This design was run with a modified .lib file in place of the original IHP SG13G2 PDK's. Gate delays, capacitances and power were changed (see the excerpt below), so these are not the results of the original IHP SG13G2. The PDK's .lef, .gds and wire RC files are unchanged.

<file path="src/rtl/jc_phase_sequencer_if.sv">
// Handshake/control bundle for the Johnson phase sequencer.
// JC_PAUSE_EN adds the pause control line.
interface jc_phase_sequencer_if #(
  parameter int WIDTH = 4,
  parameter int DIV_W = 8,
  parameter int IDX_W = 3
);
  logic             start;
  logic             stop;
  logic             mode;
  logic [DIV_W-1:0] dwell;
`ifdef JC_PAUSE_EN
  logic             pause;
`endif
  logic [WIDTH-1:0] q;
  logic [IDX_W-1:0] phase_idx;
  logic             step;
  logic             busy;
  logic             done;

`ifdef JC_PAUSE_EN
  modport master (
    output start, stop, mode, dwell, pause,
    input  q, phase_idx, step, busy, done
  );
  modport slave (
    input  start, stop, mode, dwell, pause,
    output q, phase_idx, step, busy, done
  );
`else
  modport master (
    output start, stop, mode, dwell,
    input  q, phase_idx, step, busy, done
  );
  modport slave (
    input  start, stop, mode, dwell,
    output q, phase_idx, step, busy, done
  );
`endif
endinterface

</file>
<file path="src/rtl/jc_phase_sequencer.sv">
// Johnson-counter phase sequencer with programmable dwell per phase.
// Optional JC_PAUSE_EN macro adds a pause input that freezes the run.
module jc_phase_sequencer #(
  parameter int WIDTH = 4,
  parameter int DIV_W = 8,
  parameter int IDX_W = 3
) (
  input  logic clk,
  input  logic rst,
  jc_phase_sequencer_if.slave bus
);

  typedef enum logic [1:0] {
    S_IDLE = 2'd0,
    S_RUN  = 2'd1,
    S_DONE = 2'd2
  } state_t;

  localparam logic [IDX_W-1:0] LAST =
    IDX_W'(2 * WIDTH - 1);

  state_t           state, state_n;
  logic [WIDTH-1:0] q_r, q_n;
  logic [IDX_W-1:0] idx_r, idx_n;
  logic [DIV_W-1:0] cnt_r, cnt_n;
  logic [DIV_W-1:0] dwl_r, dwl_n;
  logic             mode_r, mode_n;
  logic             pend_r, pend_n;
  logic             step_r, step_n;
  logic             busy_r, busy_n;
  logic             done_r, done_n;
  logic             hold;

`ifdef JC_PAUSE_EN
  assign hold = bus.pause;
`else
  assign hold = 1'b0;
`endif

  // State register; reset forces IDLE regardless of other inputs
  always_ff @(posedge clk) begin
    if (rst) state <= S_IDLE;
    else     state <= state_n;
  end

  // Registered datapath and outputs
  always_ff @(posedge clk) begin
    if (rst) begin
      q_r    <= '0;
      idx_r  <= '0;
      cnt_r  <= '0;
      dwl_r  <= '0;
      mode_r <= 1'b0;
      pend_r <= 1'b0;
      step_r <= 1'b0;
      busy_r <= 1'b0;
      done_r <= 1'b0;
    end else begin
      q_r    <= q_n;
      idx_r  <= idx_n;
      cnt_r  <= cnt_n;
      dwl_r  <= dwl_n;
      mode_r <= mode_n;
      pend_r <= pend_n;
      step_r <= step_n;
      busy_r <= busy_n;
      done_r <= done_n;
    end
  end

  // Next-state, dwell countdown and phase advance
  always_comb begin
    state_n = state;
    q_n     = q_r;
    idx_n   = idx_r;
    cnt_n   = cnt_r;
    dwl_n   = dwl_r;
    mode_n  = mode_r;
    pend_n  = pend_r;
    step_n  = 1'b0;
    busy_n  = busy_r;
    done_n  = 1'b0;
    unique case (state)
      S_IDLE: begin
        q_n    = '0;
        idx_n  = '0;
        busy_n = 1'b0;
        pend_n = 1'b0;
        if (bus.start && !bus.stop) begin
          mode_n  = bus.mode;
          dwl_n   = bus.dwell;
          cnt_n   = bus.dwell;
          busy_n  = 1'b1;
          state_n = S_RUN;
        end
      end
      S_RUN: begin
        busy_n = 1'b1;
        pend_n = pend_r | bus.stop;
        priority case (1'b1)
          hold: begin
          end
          (cnt_r != '0): begin
            cnt_n = cnt_r - DIV_W'(1);
          end
          default: begin
            q_n    = {q_r[WIDTH-2:0], ~q_r[WIDTH-1]};
            idx_n  = (idx_r == LAST) ? '0
                   : idx_r + IDX_W'(1);
            cnt_n  = dwl_r;
            step_n = 1'b1;
            if (idx_r == LAST && (mode_r || pend_r)) begin
              done_n  = 1'b1;
              state_n = S_DONE;
            end
          end
        endcase
      end
      S_DONE: begin
        q_n     = '0;
        idx_n   = '0;
        busy_n  = 1'b0;
        pend_n  = 1'b0;
        state_n = S_IDLE;
      end
      default: begin
        q_n     = '0;
        idx_n   = '0;
        busy_n  = 1'b0;
        pend_n  = 1'b0;
        state_n = S_IDLE;
      end
    endcase
  end

  assign bus.q         = q_r;
  assign bus.phase_idx = idx_r;
  assign bus.step      = step_r;
  assign bus.busy      = busy_r;
  assign bus.done      = done_r;

endmodule

</file>
<file path="src/flat_wrapper.sv">
// flat-port wrapper written by rule: the top's interface ports become plain ports
module jc_phase_sequencer_flat 
#(
  parameter int WIDTH = 4,
  parameter int DIV_W = 8,
  parameter int IDX_W = 3
)
  (clk, rst, bus_start, bus_stop, bus_mode, bus_dwell, bus_q, bus_phase_idx, bus_step, bus_busy, bus_done);
  jc_phase_sequencer_if #(.WIDTH(WIDTH), .DIV_W(DIV_W), .IDX_W(IDX_W)) bus_i ();
  input  logic clk;
  input  logic rst;
  input wire logic [$bits(bus_i.start)-1:0] bus_start;
  input wire logic [$bits(bus_i.stop)-1:0] bus_stop;
  input wire logic [$bits(bus_i.mode)-1:0] bus_mode;
  input wire logic [$bits(bus_i.dwell)-1:0] bus_dwell;
  output wire logic [$bits(bus_i.q)-1:0] bus_q;
  output wire logic [$bits(bus_i.phase_idx)-1:0] bus_phase_idx;
  output wire logic [$bits(bus_i.step)-1:0] bus_step;
  output wire logic [$bits(bus_i.busy)-1:0] bus_busy;
  output wire logic [$bits(bus_i.done)-1:0] bus_done;
  assign bus_i.start = bus_start;
  assign bus_i.stop = bus_stop;
  assign bus_i.mode = bus_mode;
  assign bus_i.dwell = bus_dwell;
  assign bus_q = bus_i.q;
  assign bus_phase_idx = bus_i.phase_idx;
  assign bus_step = bus_i.step;
  assign bus_busy = bus_i.busy;
  assign bus_done = bus_i.done;
  jc_phase_sequencer #(.WIDTH(WIDTH), .DIV_W(DIV_W), .IDX_W(IDX_W)) u_core (.clk(clk), .rst(rst), .bus(bus_i));
endmodule
</file>
<file path="config.mk">
export PLATFORM = ihp-sg13g2
export DESIGN_NAME = jc_phase_sequencer_flat
export DESIGN_NICKNAME = d
export VERILOG_FILES = /design/src/rtl/jc_phase_sequencer_if.sv /design/src/rtl/jc_phase_sequencer.sv /design/src/flat_wrapper.sv
export SDC_FILE = /design/constraint.sdc
export NUM_CORES = 1
export LEC_CHECK = 0
export BUFFER_PORTS_ARGS = -buffer_cell sg13g2_buf_2
export CORE_UTILIZATION = 55
export CTS_BUF_LIST = sg13g2_buf_2
export DETAILED_ROUTE_END_ITERATION = 6
export LIB_FILES = /design/modified/sg13g2_stdcell_typ_1p20V_25C.lib
export PLACE_DENSITY = 0.87
export SLEW_MARGIN = 20
export SYNTH_ARGS = -nofsm -noshare
export SYNTH_HDL_FRONTEND = slang
export SYNTH_SLANG_ARGS = --single-unit
</file>
<file path="constraint.sdc">
create_clock -name clk -period 1.6 [get_ports clk]
set_input_delay 0.08 -clock clk [delete_from_list [all_inputs] [get_ports clk]]
set_output_delay 0.08 -clock clk [all_outputs]
set_load 0.01 [all_outputs]
</file>
<file path="ihp-sg13g2_excerpts/config.mk">
# From ihp-sg13g2/config.mk (excerpt)
# A value set with ?= is a default, which the design's own settings replace.
export DONT_USE_CELLS += \
sg13g2_lgcp_1 \
sg13g2_sighold \
sg13g2_slgcp_1 \
sg13g2_dfrbp_2
export CORE_MARGIN ?= 17.5
export PLACE_DENSITY ?= 0.65
export MIN_ROUTING_LAYER    ?= Metal2
export MAX_ROUTING_LAYER    ?= Metal5
</file>
<file path="ihp-sg13g2_excerpts/tech.lef">
# From ihp-sg13g2/lef/sg13g2_tech.lef (excerpt)
LAYER Metal1
  TYPE ROUTING ;
  DIRECTION HORIZONTAL ;
  PITCH 0.42 ;
  WIDTH 0.16 ;
END Metal1
LAYER Metal2
  TYPE ROUTING ;
  DIRECTION VERTICAL ;
  PITCH 0.48 ;
  WIDTH 0.20 ;
END Metal2
LAYER Metal3
  TYPE ROUTING ;
  DIRECTION HORIZONTAL ;
  PITCH 0.42 ;
  WIDTH 0.20 ;
END Metal3
LAYER Metal4
  TYPE ROUTING ;
  DIRECTION VERTICAL ;
  PITCH 0.48 ;
  WIDTH 0.20 ;
END Metal4
LAYER Metal5
  TYPE ROUTING ;
  DIRECTION HORIZONTAL ;
  PITCH 0.42 ;
  WIDTH 0.20 ;
END Metal5
# From ihp-sg13g2/lef/sg13g2_stdcell.lef (excerpt)
SITE CoreSite
  CLASS CORE ;
  SIZE 0.48 BY 3.78 ;
END CoreSite
</file>
<file path="ihp-sg13g2_excerpts/setRC.tcl">
# From ihp-sg13g2/setRC.tcl (excerpt)
# kohm/um and pF/um, for estimates until the routed wires are extracted.
set_layer_rc -layer Metal2 -resistance 2.53519E-03 -capacitance 1.69121E-04
set_layer_rc -layer Metal3 -resistance 1.54329E-03 -capacitance 1.82832E-04
set_layer_rc -layer Metal4 -resistance 6.31424E-04 -capacitance 1.66454E-04
set_layer_rc -layer Metal5 -resistance 6.84051E-04 -capacitance 8.57431E-05
set_wire_rc -signal -resistance 2.07259E-03 -capacitance 1.73072E-04
set_wire_rc -clock -resistance 2.48603E-03 -capacitance 1.44812E-04
</file>
<file path="ihp-sg13g2_excerpts/modified/cells.lib">
/* modified .lib (not the original values) */
/* Excerpt of the modified library that the flow read. Cells: for some kinds of gate, the type with
   the most total area after synthesis (run 1). Some cells of the worst setup path after synthesis
   (run 1) are included. Some of that path's arcs have their delay table, with only the index points
   near the path's slews and loads. Where several tables fit an arc's edges, the slowest sets its
   delay; tables that set no delay on this path are left out. Further tables are examples, with
   their first few index points only. Everything else is left out. */
/* /design/modified/sg13g2_stdcell_typ_1p20V_25C.lib (modified) */
library (sg13g2_stdcell_typ_1p20V_25C) {
  delay_model : table_lookup;
  capacitive_load_unit (1,pf);
  leakage_power_unit : "1pW";
  time_unit : "1ns";
  voltage_unit : "1V";
  nom_voltage : 1.2;
  power_lut_template (POWER_7x7ds1) {
    variable_1 : input_transition_time;
    variable_2 : total_output_net_capacitance;
  }
  lu_table_template (TIMING_DELAY_7x7ds1) {
    variable_1 : input_net_transition;
    variable_2 : total_output_net_capacitance;
  }
  power_lut_template (passive_POWER_7x1ds1) {
    variable_1 : input_transition_time;
  }
  cell (sg13g2_a21oi_1) {
    area : 9.072;
    cell_leakage_power : 51.5147;
    pin (Y) {
      direction : "output";
      function : "!((A1*A2)+B1)";
      max_capacitance : 0.3;
      timing () {
        related_pin : "A1";
        timing_sense : negative_unate;
        timing_type : combinational;
        cell_rise (TIMING_DELAY_7x7ds1) {
          index_1 ("0.0186, 0.0966");
          index_2 ("0.001, 0.0234, 0.039");
          values ( \
            "0.0516012, 0.196573, 0.29561", \
            "0.0799126, 0.232278, 0.331781" \
          );
        }
      }
      internal_power () {
        related_pin : "B1";
        rise_power (POWER_7x7ds1) {
          index_1 ("0.0186, 0.0966, 0.174");
          index_2 ("0.001, 0.0234, 0.039");
          values ( \
            "0.00235911, 0.00282981, 0.00278639", \
            "0.00229658, 0.00256801, 0.00261854", \
            "0.00245858, 0.00248748, 0.00255008" \
          );
        }
      }
    }
    pin (A1) {
      direction : "input";
      capacitance : 0.00373726;
      rise_capacitance : 0.00370254;
      fall_capacitance : 0.00377198;
    }
    pin (A2) {
      direction : "input";
      capacitance : 0.00378137;
      rise_capacitance : 0.00383882;
      fall_capacitance : 0.00372392;
    }
    pin (B1) {
      direction : "input";
      capacitance : 0.00356908;
      rise_capacitance : 0.00365651;
      fall_capacitance : 0.00348166;
    }
  }
  cell (sg13g2_and2_1) {
    area : 9.072;
    cell_leakage_power : 83.9421;
    pin (X) {
      direction : "output";
      function : "(A*B)";
      max_capacitance : 0.3;
      timing () {
        related_pin : "A";
        timing_sense : positive_unate;
        timing_type : combinational;
        cell_rise (TIMING_DELAY_7x7ds1) {
          index_1 ("0.0186, 0.0966");
          index_2 ("0.001, 0.0234, 0.039");
          values ( \
            "0.0656345, 0.133731, 0.176997", \
            "0.0975023, 0.166563, 0.209753" \
          );
        }
      }
    }
    pin (A) {
      direction : "input";
      capacitance : 0.00274596;
      rise_capacitance : 0.00274792;
      fall_capacitance : 0.002744;
    }
    pin (B) {
      direction : "input";
      capacitance : 0.00273901;
      rise_capacitance : 0.00279666;
      fall_capacitance : 0.00268136;
    }
  }
  cell (sg13g2_buf_1) {
    area : 7.2576;
    cell_leakage_power : 61.7775;
    pin (X) {
      direction : "output";
      function : "A";
      max_capacitance : 0.3;
      timing () {
        related_pin : "A";
        timing_sense : positive_unate;
        timing_type : combinational;
        cell_rise (TIMING_DELAY_7x7ds1) {
          index_1 ("0.0186, 0.0966, 0.174");
          index_2 ("0.001, 0.0234");
          values ( \
            "0.0332996, 0.0772611", \
            "0.0555928, 0.0999828", \
            "0.069538, 0.114422" \
          );
        }
      }
    }
    pin (A) {
      direction : "input";
      capacitance : 0.00321401;
      rise_capacitance : 0.00325568;
      fall_capacitance : 0.00317235;
    }
  }
  cell (sg13g2_dfrbpq_1) {
    area : 48.9888;
    cell_leakage_power : 439.044;
    pin (Q) {
      direction : "output";
      function : "IQ";
      max_capacitance : 0.3;
      timing () {
        related_pin : "CLK";
        timing_sense : non_unate;
        timing_type : rising_edge;
        cell_fall (TIMING_DELAY_7x7ds1) {
          index_1 ("0.0186, 0.0966, 0.174");
          index_2 ("0.0234, 0.039");
          values ( \
            "0.225847, 0.263229", \
            "0.266601, 0.304131", \
            "0.293876, 0.331365" \
          );
        }
      }
    }
    pin (CLK) {
      direction : "input";
      capacitance : 0.00326822;
      rise_capacitance : 0.00350383;
      fall_capacitance : 0.00299334;
      internal_power () {
        rise_power (passive_POWER_7x1ds1) {
          index_1 ("0.0186, 0.0966");
          values ( \
            "0.0101631, 0.00980766" \
          );
        }
      }
    }
    pin (D) {
      direction : "input";
      capacitance : 0.00167515;
      rise_capacitance : 0.00166325;
      fall_capacitance : 0.00168707;
    }
    pin (RESET_B) {
      direction : "input";
      capacitance : 0.00600226;
      rise_capacitance : 0.00601398;
      fall_capacitance : 0.00599249;
    }
    ff (IQ,IQN) {
      clear : "RESET_B'";
      clocked_on : "CLK";
      next_state : "D";
    }
  }
  cell (sg13g2_inv_1) {
    area : 5.4432;
    cell_leakage_power : 28.9815;
    pin (Y) {
      direction : "output";
      function : "!(A)";
      max_capacitance : 0.3;
      timing () {
        related_pin : "A";
        timing_sense : negative_unate;
        timing_type : combinational;
        cell_rise (TIMING_DELAY_7x7ds1) {
          index_1 ("0.0186, 0.0966, 0.174");
          index_2 ("0.001, 0.0234, 0.039");
          values ( \
            "0.0146009, 0.0602768, 0.0909773", \
            "0.0282817, 0.0904391, 0.122363", \
            "0.0351161, 0.114331, 0.149978" \
          );
        }
      }
    }
    pin (A) {
      direction : "input";
      capacitance : 0.00421515;
      rise_capacitance : 0.00429122;
      fall_capacitance : 0.00413909;
    }
  }
  cell (sg13g2_nand2_1) {
    area : 7.2576;
    cell_leakage_power : 37.373;
    pin (Y) {
      direction : "output";
      function : "!(A*B)";
      max_capacitance : 0.3;
      internal_power () {
        related_pin : "B";
        rise_power (POWER_7x7ds1) {
          index_1 ("0.0186, 0.0966");
          index_2 ("0.001, 0.0234");
          values ( \
            "0.0020716, 0.00222829", \
            "0.00190959, 0.00208372" \
          );
        }
      }
    }
    pin (A) {
      direction : "input";
      capacitance : 0.00444433;
      rise_capacitance : 0.00450857;
      fall_capacitance : 0.0043801;
    }
    pin (B) {
      direction : "input";
      capacitance : 0.0045863;
      rise_capacitance : 0.00476789;
      fall_capacitance : 0.00440471;
    }
  }
  cell (sg13g2_nand3_1) {
    area : 9.072;
    pin (Y) {
      direction : "output";
      function : "!(A*B*C)";
      max_capacitance : 0.3;
      timing () {
        related_pin : "C";
        timing_sense : negative_unate;
        timing_type : combinational;
        cell_fall (TIMING_DELAY_7x7ds1) {
          index_1 ("0.3294, 0.6408");
          index_2 ("0.001, 0.0234, 0.039");
          values ( \
            "0.136806, 0.327926, 0.439051", \
            "0.170639, 0.411111, 0.535496" \
          );
        }
      }
    }
    pin (A) {
      direction : "input";
      capacitance : 0.00443485;
      rise_capacitance : 0.00449024;
      fall_capacitance : 0.00437945;
    }
    pin (B) {
      direction : "input";
      capacitance : 0.00463461;
      rise_capacitance : 0.00479696;
      fall_capacitance : 0.00447227;
    }
    pin (C) {
      direction : "input";
      capacitance : 0.00458792;
      rise_capacitance : 0.00477438;
      fall_capacitance : 0.00440146;
    }
  }
  cell (sg13g2_nor2_1) {
    area : 7.2576;
    cell_leakage_power : 60.5342;
    pin (Y) {
      direction : "output";
      function : "!(A+B)";
      max_capacitance : 0.3;
      timing () {
        related_pin : "B";
        timing_sense : negative_unate;
        timing_type : combinational;
        cell_rise (TIMING_DELAY_7x7ds1) {
          index_1 ("0.0186, 0.0966");
          index_2 ("0.001, 0.0234");
          values ( \
            "0.0290638, 0.137665", \
            "0.047821, 0.166614" \
          );
        }
      }
    }
    pin (A) {
      direction : "input";
      capacitance : 0.00428736;
      rise_capacitance : 0.00424717;
      fall_capacitance : 0.00432754;
    }
    pin (B) {
      direction : "input";
      capacitance : 0.00411587;
      rise_capacitance : 0.00421981;
      fall_capacitance : 0.00401193;
    }
  }
  cell (sg13g2_nor4_2) {
    area : 21.7728;
    pin (Y) {
      direction : "output";
      function : "!(A+B+C+D)";
      max_capacitance : 0.6;
      timing () {
        related_pin : "A";
        timing_sense : negative_unate;
        timing_type : combinational;
        cell_rise (TIMING_DELAY_7x7ds1) {
          index_1 ("0.0966, 0.174, 0.3294");
          index_2 ("0.001, 0.0468, 0.078, 0.1296");
          values ( \
            "0.112061, 0.337938, 0.489673, 0.740132", \
            "0.125717, 0.353956, 0.505863, 0.756376", \
            "0.144268, 0.382099, 0.534502, 0.785257" \
          );
        }
      }
    }
    pin (A) {
      direction : "input";
      capacitance : 0.00812002;
      rise_capacitance : 0.00802621;
      fall_capacitance : 0.00821381;
    }
    pin (B) {
      direction : "input";
      capacitance : 0.0080612;
      rise_capacitance : 0.00803673;
      fall_capacitance : 0.00808564;
    }
    pin (C) {
      direction : "input";
      capacitance : 0.0079976;
      rise_capacitance : 0.00803721;
      fall_capacitance : 0.007958;
    }
    pin (D) {
      direction : "input";
      capacitance : 0.0078029;
      rise_capacitance : 0.00806334;
      fall_capacitance : 0.00754246;
    }
  }
  cell (sg13g2_o21ai_1) {
    area : 9.072;
    cell_leakage_power : 54.4552;
    pin (Y) {
      direction : "output";
      function : "!((A1+A2)*B1)";
      max_capacitance : 0.3;
      timing () {
        related_pin : "A1";
        timing_sense : negative_unate;
        timing_type : combinational;
        cell_rise (TIMING_DELAY_7x7ds1) {
          index_1 ("0.0186, 0.0966");
          index_2 ("0.001, 0.0234");
          values ( \
            "0.0715204, 0.239281", \
            "0.102023, 0.273954" \
          );
        }
      }
    }
    pin (A1) {
      direction : "input";
      capacitance : 0.00354013;
      rise_capacitance : 0.00363739;
      fall_capacitance : 0.00344287;
    }
    pin (A2) {
      direction : "input";
      capacitance : 0.00350763;
      rise_capacitance : 0.00370392;
      fall_capacitance : 0.00331134;
    }
    pin (B1) {
      direction : "input";
      capacitance : 0.00337011;
      rise_capacitance : 0.0034646;
      fall_capacitance : 0.00327562;
    }
  }
  cell (sg13g2_or4_2) {
    area : 16.3296;
    cell_leakage_power : 74.8374;
    pin (X) {
      direction : "output";
      function : "(A+B+C+D)";
      max_capacitance : 0.6;
      timing () {
        related_pin : "A";
        timing_sense : positive_unate;
        timing_type : combinational;
        cell_rise (TIMING_DELAY_7x7ds1) {
          index_1 ("0.0186, 0.0966");
          index_2 ("0.001, 0.0468");
          values ( \
            "0.0559547, 0.110403", \
            "0.0886313, 0.143259" \
          );
        }
      }
    }
    pin (A) {
      direction : "input";
      capacitance : 0.00292743;
      rise_capacitance : 0.0029396;
      fall_capacitance : 0.00291524;
    }
    pin (B) {
      direction : "input";
      capacitance : 0.00284445;
      rise_capacitance : 0.00288105;
      fall_capacitance : 0.00280784;
    }
    pin (C) {
      direction : "input";
      capacitance : 0.00280839;
      rise_capacitance : 0.00286393;
      fall_capacitance : 0.00275285;
    }
    pin (D) {
      direction : "input";
      capacitance : 0.00271099;
      rise_capacitance : 0.00283084;
      fall_capacitance : 0.00259115;
    }
  }
  cell (sg13g2_tiehi) {
    area : 7.2576;
    cell_leakage_power : 25.5491;
    pin (L_HI) {
      direction : "output";
      function : "1";
    }
  }
  cell (sg13g2_xor2_1) {
    area : 14.5152;
    cell_leakage_power : 90.5603;
    pin (X) {
      direction : "output";
      function : "(A^B)";
      max_capacitance : 0.3;
      timing () {
        related_pin : "B";
        timing_sense : positive_unate;
        timing_type : combinational;
        when : "!A";
        cell_fall (TIMING_DELAY_7x7ds1) {
          index_1 ("0.174, 0.3294");
          index_2 ("0.001, 0.0234");
          values ( \
            "0.134767, 0.199332", \
            "0.165203, 0.232918" \
          );
        }
      }
    }
    pin (A) {
      direction : "input";
      capacitance : 0.00844555;
      rise_capacitance : 0.00854607;
      fall_capacitance : 0.00834501;
    }
    pin (B) {
      direction : "input";
      capacitance : 0.00754935;
      rise_capacitance : 0.00766865;
      fall_capacitance : 0.00743004;
    }
  }
}
</file>
(results with the modified .lib)
# Cells and area after synthesis (run 1), for the excerpt's cell types
# synth_cell_usage
cell,count,area_um2
dfrbpq_1,30,1469.7
nand2_1,22,159.7
a21oi_1,15,136.1
o21ai_1,13,117.9
nand3_1,10,90.7
nor2_1,11,79.8
buf_1,8,58.1
xor2_1,4,58.1
or4_2,2,32.7
and2_1,3,27.2
nor4_2,1,21.8
inv_1,3,16.3
tiehi,1,7.3
types not in the excerpt (12),37,388.0
total,160,2663.2

# Worst setup path after synthesis (run 1), arc by arc
# Ideal clock, no wire load.
# synth_path_start
path_kind,register -> register
launch_clock_arrival_ns,0.0000
# synth_path_arcs
cell,pins,edge_in_out,input_slew_ns,output_load_pF,cell_delay_ns,t_out_ns
dfrbpq_1,CLK to Q,rise to fall,0.0000,0.0325,0.2380,0.2380
nor4_2,A to Y,fall to rise,0.1143,0.0474,0.3446,0.5826
nand3_1,C to Y,rise to fall,0.3690,0.0202,0.3108,0.8934
xor2_1,B to X,fall to fall,0.2395,0.0040,0.1564,1.0498
nor2_1,B to Y,fall to rise,0.0822,0.0017,0.0478,1.0977
# synth_capture
t_arrival_ns,1.0977
required_ns,1.4689
slack_ns,0.3712

(results with the modified .lib)
==> results.txt, run 1 <==
* Final Max Tran Viols: 0
- At the pin with the least slew margin, the transition time is 0.463 ns.
- Area growth from synthesis to layout: 19.4%
* Fin Clk Skew: 0.00411 ns
- Pwr dens: 470 nW/um^2
- Max-slew headroom: 81.6%
* Post-DRT Antenna Nets: 0
- Tapcell Cnt: 0
* TritonCTS clock tree: done
* Critical path launch point type: flip-flop
- CTS H-tree lvls: 3
- Clk pwr share: 19.0%
* Endpoint of the worst-slack reg-to-reg timing path: u_core.cnt_r[0]$_SDFFE_PP0P_
* Site row count: 18
- Cell internal power dissipation: 1.14 mW
- Routability-driven placement finished with a final weighted congestion of 0.477.
- The worst hold path belongs to the class in -> reg.
* Area of the core region: 4700 um^2
- Clock slew at the register clock pins of the worst setup and hold paths: 0.04 ns
- Entering global routing, the biggest net connects 9 pins.
* Fmax: 780 MHz
- Dividing the detail-routed via count by the number of cells gives 5.96.
- Post-synthesis share of cell area spent on and, or, nand and nor gates: 25.3%
* Total half-perimeter wirelength after legalization and detailed placement: 3830 um
- The die covers 10900 um^2.
* Share of post-route cells with drive strength above 1: 16.6%
* Latest clock arrival within the worst-skew pair: 0.16 ns
- Combinational logic burns 13.8% of the power.
- Number of storage elements in the synthesis netlist: 30
- Across the VDD grid, the largest voltage drop is 3.20 mV.
- Clock Sinks: 30
* Post-synthesis sequential area ratio: 55.2%
- Nets@finish: 236
- Critical path fanouts, max: 7
- Counting every instance in the synthesized netlist gives 160.
- Count of buffers from port buffering: 22
- Dominant combinational cell family by area after synthesis: simple AND/OR/NAND/NOR gates
* Buffer cell driving the clock tree root: buf_2
- The initial antenna violation count came to 0.
- Power share of the sequential group: 67.2%
* Total of max-cap violations: 0
- Main flop type after synthesis: dfrbpq_1
- Synth warn: 1
- Multiplexer share of the synthesized area: 0%
- The netlist uses 25 different library cells.
- The filler cells instantiated in the layout total 244.
* Req. time, crit path: 1.63 ns
* Setup violation total in the final timing report: 0
- Depth of the most critical reg-to-reg path: 6
* Diodes inserted: 0
- In this run switching power makes up 23.9% of total power.
- CTS buffer count: 9
- The analysis attributes to cell leakage a power of 54.8 nW.
* Xor/xnor share of the synthesized area: 2.73%
* Via count of the first global-routing pass: 1306
- Data arrival time of the critical path: 1.31 ns
* Critical path endpoint category: flip-flop
- Crit path launch: u_core.cnt_r[0]$_SDFFE_PP0P_
- GRT Residual Overflow: 0
- Post-detailed-routing wire length: 4800 um
* Accumulated negative setup slack: 0 ns
- Mapped Avg Cell Area: 16.6 um^2
- The final number of hold-violating endpoints is 0.
- After clock tree synthesis, the setup repair step added 0 buffers.
- Starting density of the core: 56.6%
- DRC Markers: 0
- The max-fanout violation count was 0.
* Crit Path Category: reg -> reg
- The synthesized netlist devotes 13.8% of its cell area to compound gates.
- Height of the chip: 105 um
- Outcome: finished clean
- In the global route stage, overall resource usage came out at 6.60%.
- Post-cts sizing count: 0
* Routed length per instance: 21.5 um
- Setup repair after global routing missed its margin: false
* Via count: 1328
- Pre-antenna DRT Iters: 4
- Violation count after the first detailed-route iteration: 89
- The tightest hold path in the finished design has a slack of 0.0717 ns.
* Final period utilization: 80.1%
- After clock tree synthesis, the flow added hold-fix buffers numbering 0.
- Chip Width: 105 um
- Global-route wire length before repair: 7930 um
* NetSw: 0.357 mW
* RR Startpoint: u_core.cnt_r[0]$_SDFFE_PP0P_
- Netlist Area Pre-Place: 2660 um^2
- 23 I/O pins were placed.
* Register-to-register path setup slack: 0.32 ns
* Post-layout min period: 1.28 ns
* Critical path endpoint: u_core.cnt_r[0]$_SDFFE_PP0P_
- Counting along the longest clock path gives a buffer depth of 2.
==> synthesized netlist by cell type (all sizes together) (4+ instances only) <==
library cell   n  area, um^2
buf            8        58.1
nor3           8        72.6
o21ai         13         118
xor2           4        58.1
nor2          11        79.8
a21oi         15         136
nor4           4        54.4
a22oi          8        86.8
nand3         10        90.7
nand2         23         171
dfrbpq        30        1470
==> layer usage <==
metal   routed length [um]  up-vias  track usage [%]  part of all wire, %
Metal1                   -      680                -                    -
Metal2                2630      601             17.9                   55
Metal3                1970       47             9.46                   41
Metal4                 201        0            0.181                  4.2
Metal5                   0        -                0                    0
==> through the flow <==
stage / utilization [%] / total power, mW / setup slack (ns) / cell area [um^2] / std cells
finish: 67.6 / 1.50 / 0.318 / 3180 / 223
global route: 67.6 / 1.55 / 0.257 / 3180 / 223
CTS: 67.6 / 1.50 / 0.328 / 3180 / 223
detailed placement: 65.5 / 1.22 / 0.336 / 3080 / 212
global placement: 65.5 / 1.20 / 0.421 / 3080 / 212
floorplan: - / 1.16 / 0.371 / 2870 / 189
==> cell families after synthesis <==
logic type / Yosys count
DFF: 30
other: 1
buffers and inverters: 11
and+or+nand+nor: 75
xor gates and xnor gates: 5
AOI/OAI and AO/OA: 38
==> worst min-delay path by stage <==
| stage | endpoint | slack (ns) | from | depth (start not counted) |
|---|---|---|---|---|
| floorplan | u_core.pend_r$_SDFF_PP0_ | 0.19 | bus_stop | 2 |
| global placement | u_core.dwl_r[4]$_SDFFE_PP0P_ | 0.23 | rst | 2 |
| detailed placement | u_core.dwl_r[4]$_SDFFE_PP0P_ | 0.24 | rst | 2 |
| CTS | u_core.dwl_r[4]$_SDFFE_PP0P_ | 0.07 | rst | 2 |
| global route | u_core.dwl_r[4]$_SDFFE_PP0P_ | 0.06 | rst | 2 |
| finish | u_core.dwl_r[4]$_SDFFE_PP0P_ | 0.07 | rst | 2 |
==> placed cells by master (no fill, tap or decap), types with 2 or more instances in the layout <==
master	n
a22oi_1	8
tiehi	30
nor3_1	8
or4_2	2
buf_1	9
nand2_1	22
nor2_1	11
nand3_1	10
buf_2	33
nor4_1	3
nor2b_1	3
nand4_1	3
nand2b_1	3
xor2_1	4
a21o_1	2
or2_1	2
a21oi_1	15
inv_1	3
dfrbpq_1	30
and2_1	3
nand3b_1	2
o21ai_1	13
==> final cells by class <==
cell class	count	area, um^2	area share [%]
Clock buffer	11	99.8	3.14
Inverter	3	16.3	0.513
Multi-Input combinational cell	118	1110	35.0
Sequential cell	30	1470	46.2
Tie cell	30	218	6.85
Timing Repair Buffer	31	265	8.33
==> critical path, cell delays in order (launching register included) <==
cell and delay [ns]:
dfrbpq_1 0.28, nor4_1 0.21, buf_1 0.15, buf_1 0.12
nand2_2 0.17, o21ai_1 0.15, o21ai_1 0.08
==> power groups by stage <==
stage,logic (mW),clock network [mW],registers (mW)
floorplan,0.154,0,1.01
global placement,0.194,0,1.01
detailed placement,0.202,0,1.01
CTS,0.203,0.291,1.00
global route,0.229,0.318,1.01
finish,0.206,0.285,1.00
==> flip-flops by register name (all words and copies together), names as in the netlist <==
register              cells
u_core.dwl_r              8
u_core.state              2
u_core.mode_r             1
u_core.bus.q              4
u_core.bus.step           1
u_core.bus.busy           1
u_core.pend_r             1
u_core.bus.phase_idx      3
u_core.cnt_r              8
u_core.bus.done           1
No activity file was read; power rests on OpenSTA's default activity.
==> inputs of run 2 (changes only) <==
==> constraint.sdc (replaced) <==
create_clock -name clk -period 1.21 [get_ports clk]
set_input_delay 0.0605 -clock clk [delete_from_list [all_inputs] [get_ports clk]]
set_output_delay 0.0605 -clock clk [all_outputs]
set_load 0.01 [all_outputs]
(results with the modified .lib)
==> run 2 against run 1 <==
Effect of this change: critical path depth fell by 2; clock power rose by 35%; routed wire length rose by 0.40%; core utilization rose by 1.3 points; power rose by 34%; global-route usage rose by 0.26 points; largest cell class unchanged; highest routed layer unchanged.
==> results.txt, run 2 (synthesis gave the netlist of run 1 again) <==
- On the final layout, the worst clock skew is 0.00449 ns.
- TritonCTS built the clock tree.
* Via count of the first global-routing pass: 1358
- The die covers 10900 um^2.
- Final total power: 2.00 mW
- STA classifies the critical path startpoint as a flip-flop.
- The repair_antennas step left the layout with diodes totalling 0.
- Setup slack on the critical path of the routed design comes to 0.0918 ns.
* Data arrival time of the critical path: 1.15 ns
- VDD IR-drop max: 3.82 mV
- CTS placed an instance of buf_2 at the clock tree root.
- Slew at the pin closest to its max-slew limit: 0.240 ns
* Outcome: finished clean
* Nets@finish: 244
- Critical path endpoint category: flip-flop
- Most common library cell in the layout ignoring fill and taps: buf_2
* Total of max-cap violations: 0
- The share of total power dissipated in sequential elements is 66.0%.
- Largest net degree at the start of global routing: 9
- The max-fanout violation count is 0.
* Cts hold-fix bufs: 0
* Global-route wire length before repair: 8140 um
- Of the total power, the clock network draws 19.3%.
- Clock buffer depth: 2
* Cell internal power dissipation: 1.51 mW
* Final Max Tran Viols: 0
- Leading cell types in the layout, fill and taps excluded: buf_2, dfrbpq_1, tiehi
- In this run the remaining antenna-violating nets after routing total 0.
- Walking the worst path, the cells encountered are nor4_2, nand4_1, xor2_1, nor2_1.
- The routed layout has 1271 vias.
* DRC Markers: 0
- The die is 105 um tall.
- The analysis attributes to net switching a power of 0.487 mW.
* Area of the core region: 4700 um^2
* Violation count after the first detailed-route iteration: 92
- Count of final hold-check violations: 0
- Setup violation total in the final timing report: 0
* Area growth from synthesis to layout: 21.7%
* Req. time, crit path: 1.24 ns
- GRT Residual Overflow: 0
- Counting I/O delays and the setup requirement, the final critical path takes 1.12 ns.
- Power spread over the standard cell area amounts to 616 nW/um^2.
- Static timing analysis puts the maximum clock frequency at 894 MHz.
- In this run the horizontal extent of the chip is 105 um.
- Counting the buffers created by CTS gives 9.
* CTS H-tree lvls: 3
- Pre-antenna DRT Iters: 4
- Net switching is 24.4% of the power.
* Post-cts sizing count: 0
* GRT Resource Usage Total: 6.86%
- Largest stage delay on the critical path: 0.27 ns
- In this run the static leakage power is 55.0 nW.
* Site row count: 18
- In the final layout, the share of cells above drive strength 1 is 16.9%.
- Setup repair after global routing left no endpoint under its margin.
* Clock slew at the register clock pins of the worst setup and hold paths: 0.04 ns
* Final estimated routing congestion in global placement: 0.476
* Count of buffers from port buffering: 22
- Number of post-CTS setup repair buffers: 0
- Dividing the final minimum period by the clock period gives 92.4%.
- OpenSTA, run right after detailed placement, puts the worst setup slack at 0.118 ns.
* Crit Path Category: reg -> reg
- Starting density of the core: 56.6%
- After routing the design area is 3240 um^2.
- After detailed routing, the number of vias per cell comes to 5.50.
- Clock latency on the worst-skew pair, taken at its later pin, is 0.16 ns.
- The initial antenna violation count came to 0.
- Post-detailed-routing wire length: 4820 um
* Routed length per instance: 20.9 um
- The largest individual stage delay along the critical path comes from the cell dfrbpq_1.
* Hold crit path type: in -> reg
* Critical path fanouts, max: 6
- During I/O placement, the number of pins put on the boundary was 23.
- Instance area after placement: 3140 um^2
* Total half-perimeter wirelength after legalization and detailed placement: 3860 um
- Max-slew headroom: 90.4%
- Tapcell Cnt: 0
- Per report_power, the combinational group accounts for 14.7% of the total.
* Clock Sinks: 30
- Register-to-register path setup slack: 0.09 ns
==> run 2: layout make-up <==
class / count / area [um^2]
flip-flops and latches: 30 / 1470
repair buffers: 39 / 327
clock buffers: 11 / 99.8
tie cells: 30 / 218
multi-input cells: 118 / 1110
inverters: 3 / 16.3
fillers: 222 / 1460
==> run 2: per-layer routing <==
layer	part of all wire, %	routed length, um	vias to the layer above	GRT usage, %
Metal1	-	-	697	-
Metal2	57	2770	546	18.5
Metal3	40	1910	28	10.1
Metal4	3.0	144	0	0
Metal5	0	0	-	0
==> run 2: critical path, delay by kind of cell, from the launching register on <==
family	cells	cell delay, ns
and+or+nand+nor	3	0.57
DFF	1	0.27
xor gates and xnor gates	1	0.15
==> run 2: final timing paths <==
kind,from,endpoint,depth (start not counted)
worst max-delay path,u_core.cnt_r[6]$_SDFFE_PP0P_,u_core.bus.phase_idx[2]$_SDFFE_PP0N_,4
worst min-delay path,rst,u_core.dwl_r[6]$_SDFFE_PP0P_,2
worst max register to register,u_core.cnt_r[6]$_SDFFE_PP0P_,u_core.bus.phase_idx[2]$_SDFFE_PP0N_,4
worst min register to register,u_core.pend_r$_SDFF_PP0_,u_core.pend_r$_SDFF_PP0_,2
==> run 2: through the flow <==
stage          util (%)  hold WS [ns]  TNS [ns]  instances
2_1_floorplan         -         0.170  -0.00438        189
3_3_place_gp       66.8         0.206         0        220
3_5_place_dp       66.8         0.209         0        220
4_1_cts            68.9        0.0344         0        231
5_1_grt            68.9        0.0237         0        231
6_report           68.9        0.0421         0        231
==> run 2: power by group through the flow <==
stage	combinational, mW	clock, mW	sequential, mW
detailed placement	0.287	0	1.33
global placement	0.274	0	1.33
global route	0.324	0.447	1.32
floorplan	0.204	0	1.33
CTS	0.289	0.397	1.32
finish	0.293	0.385	1.32
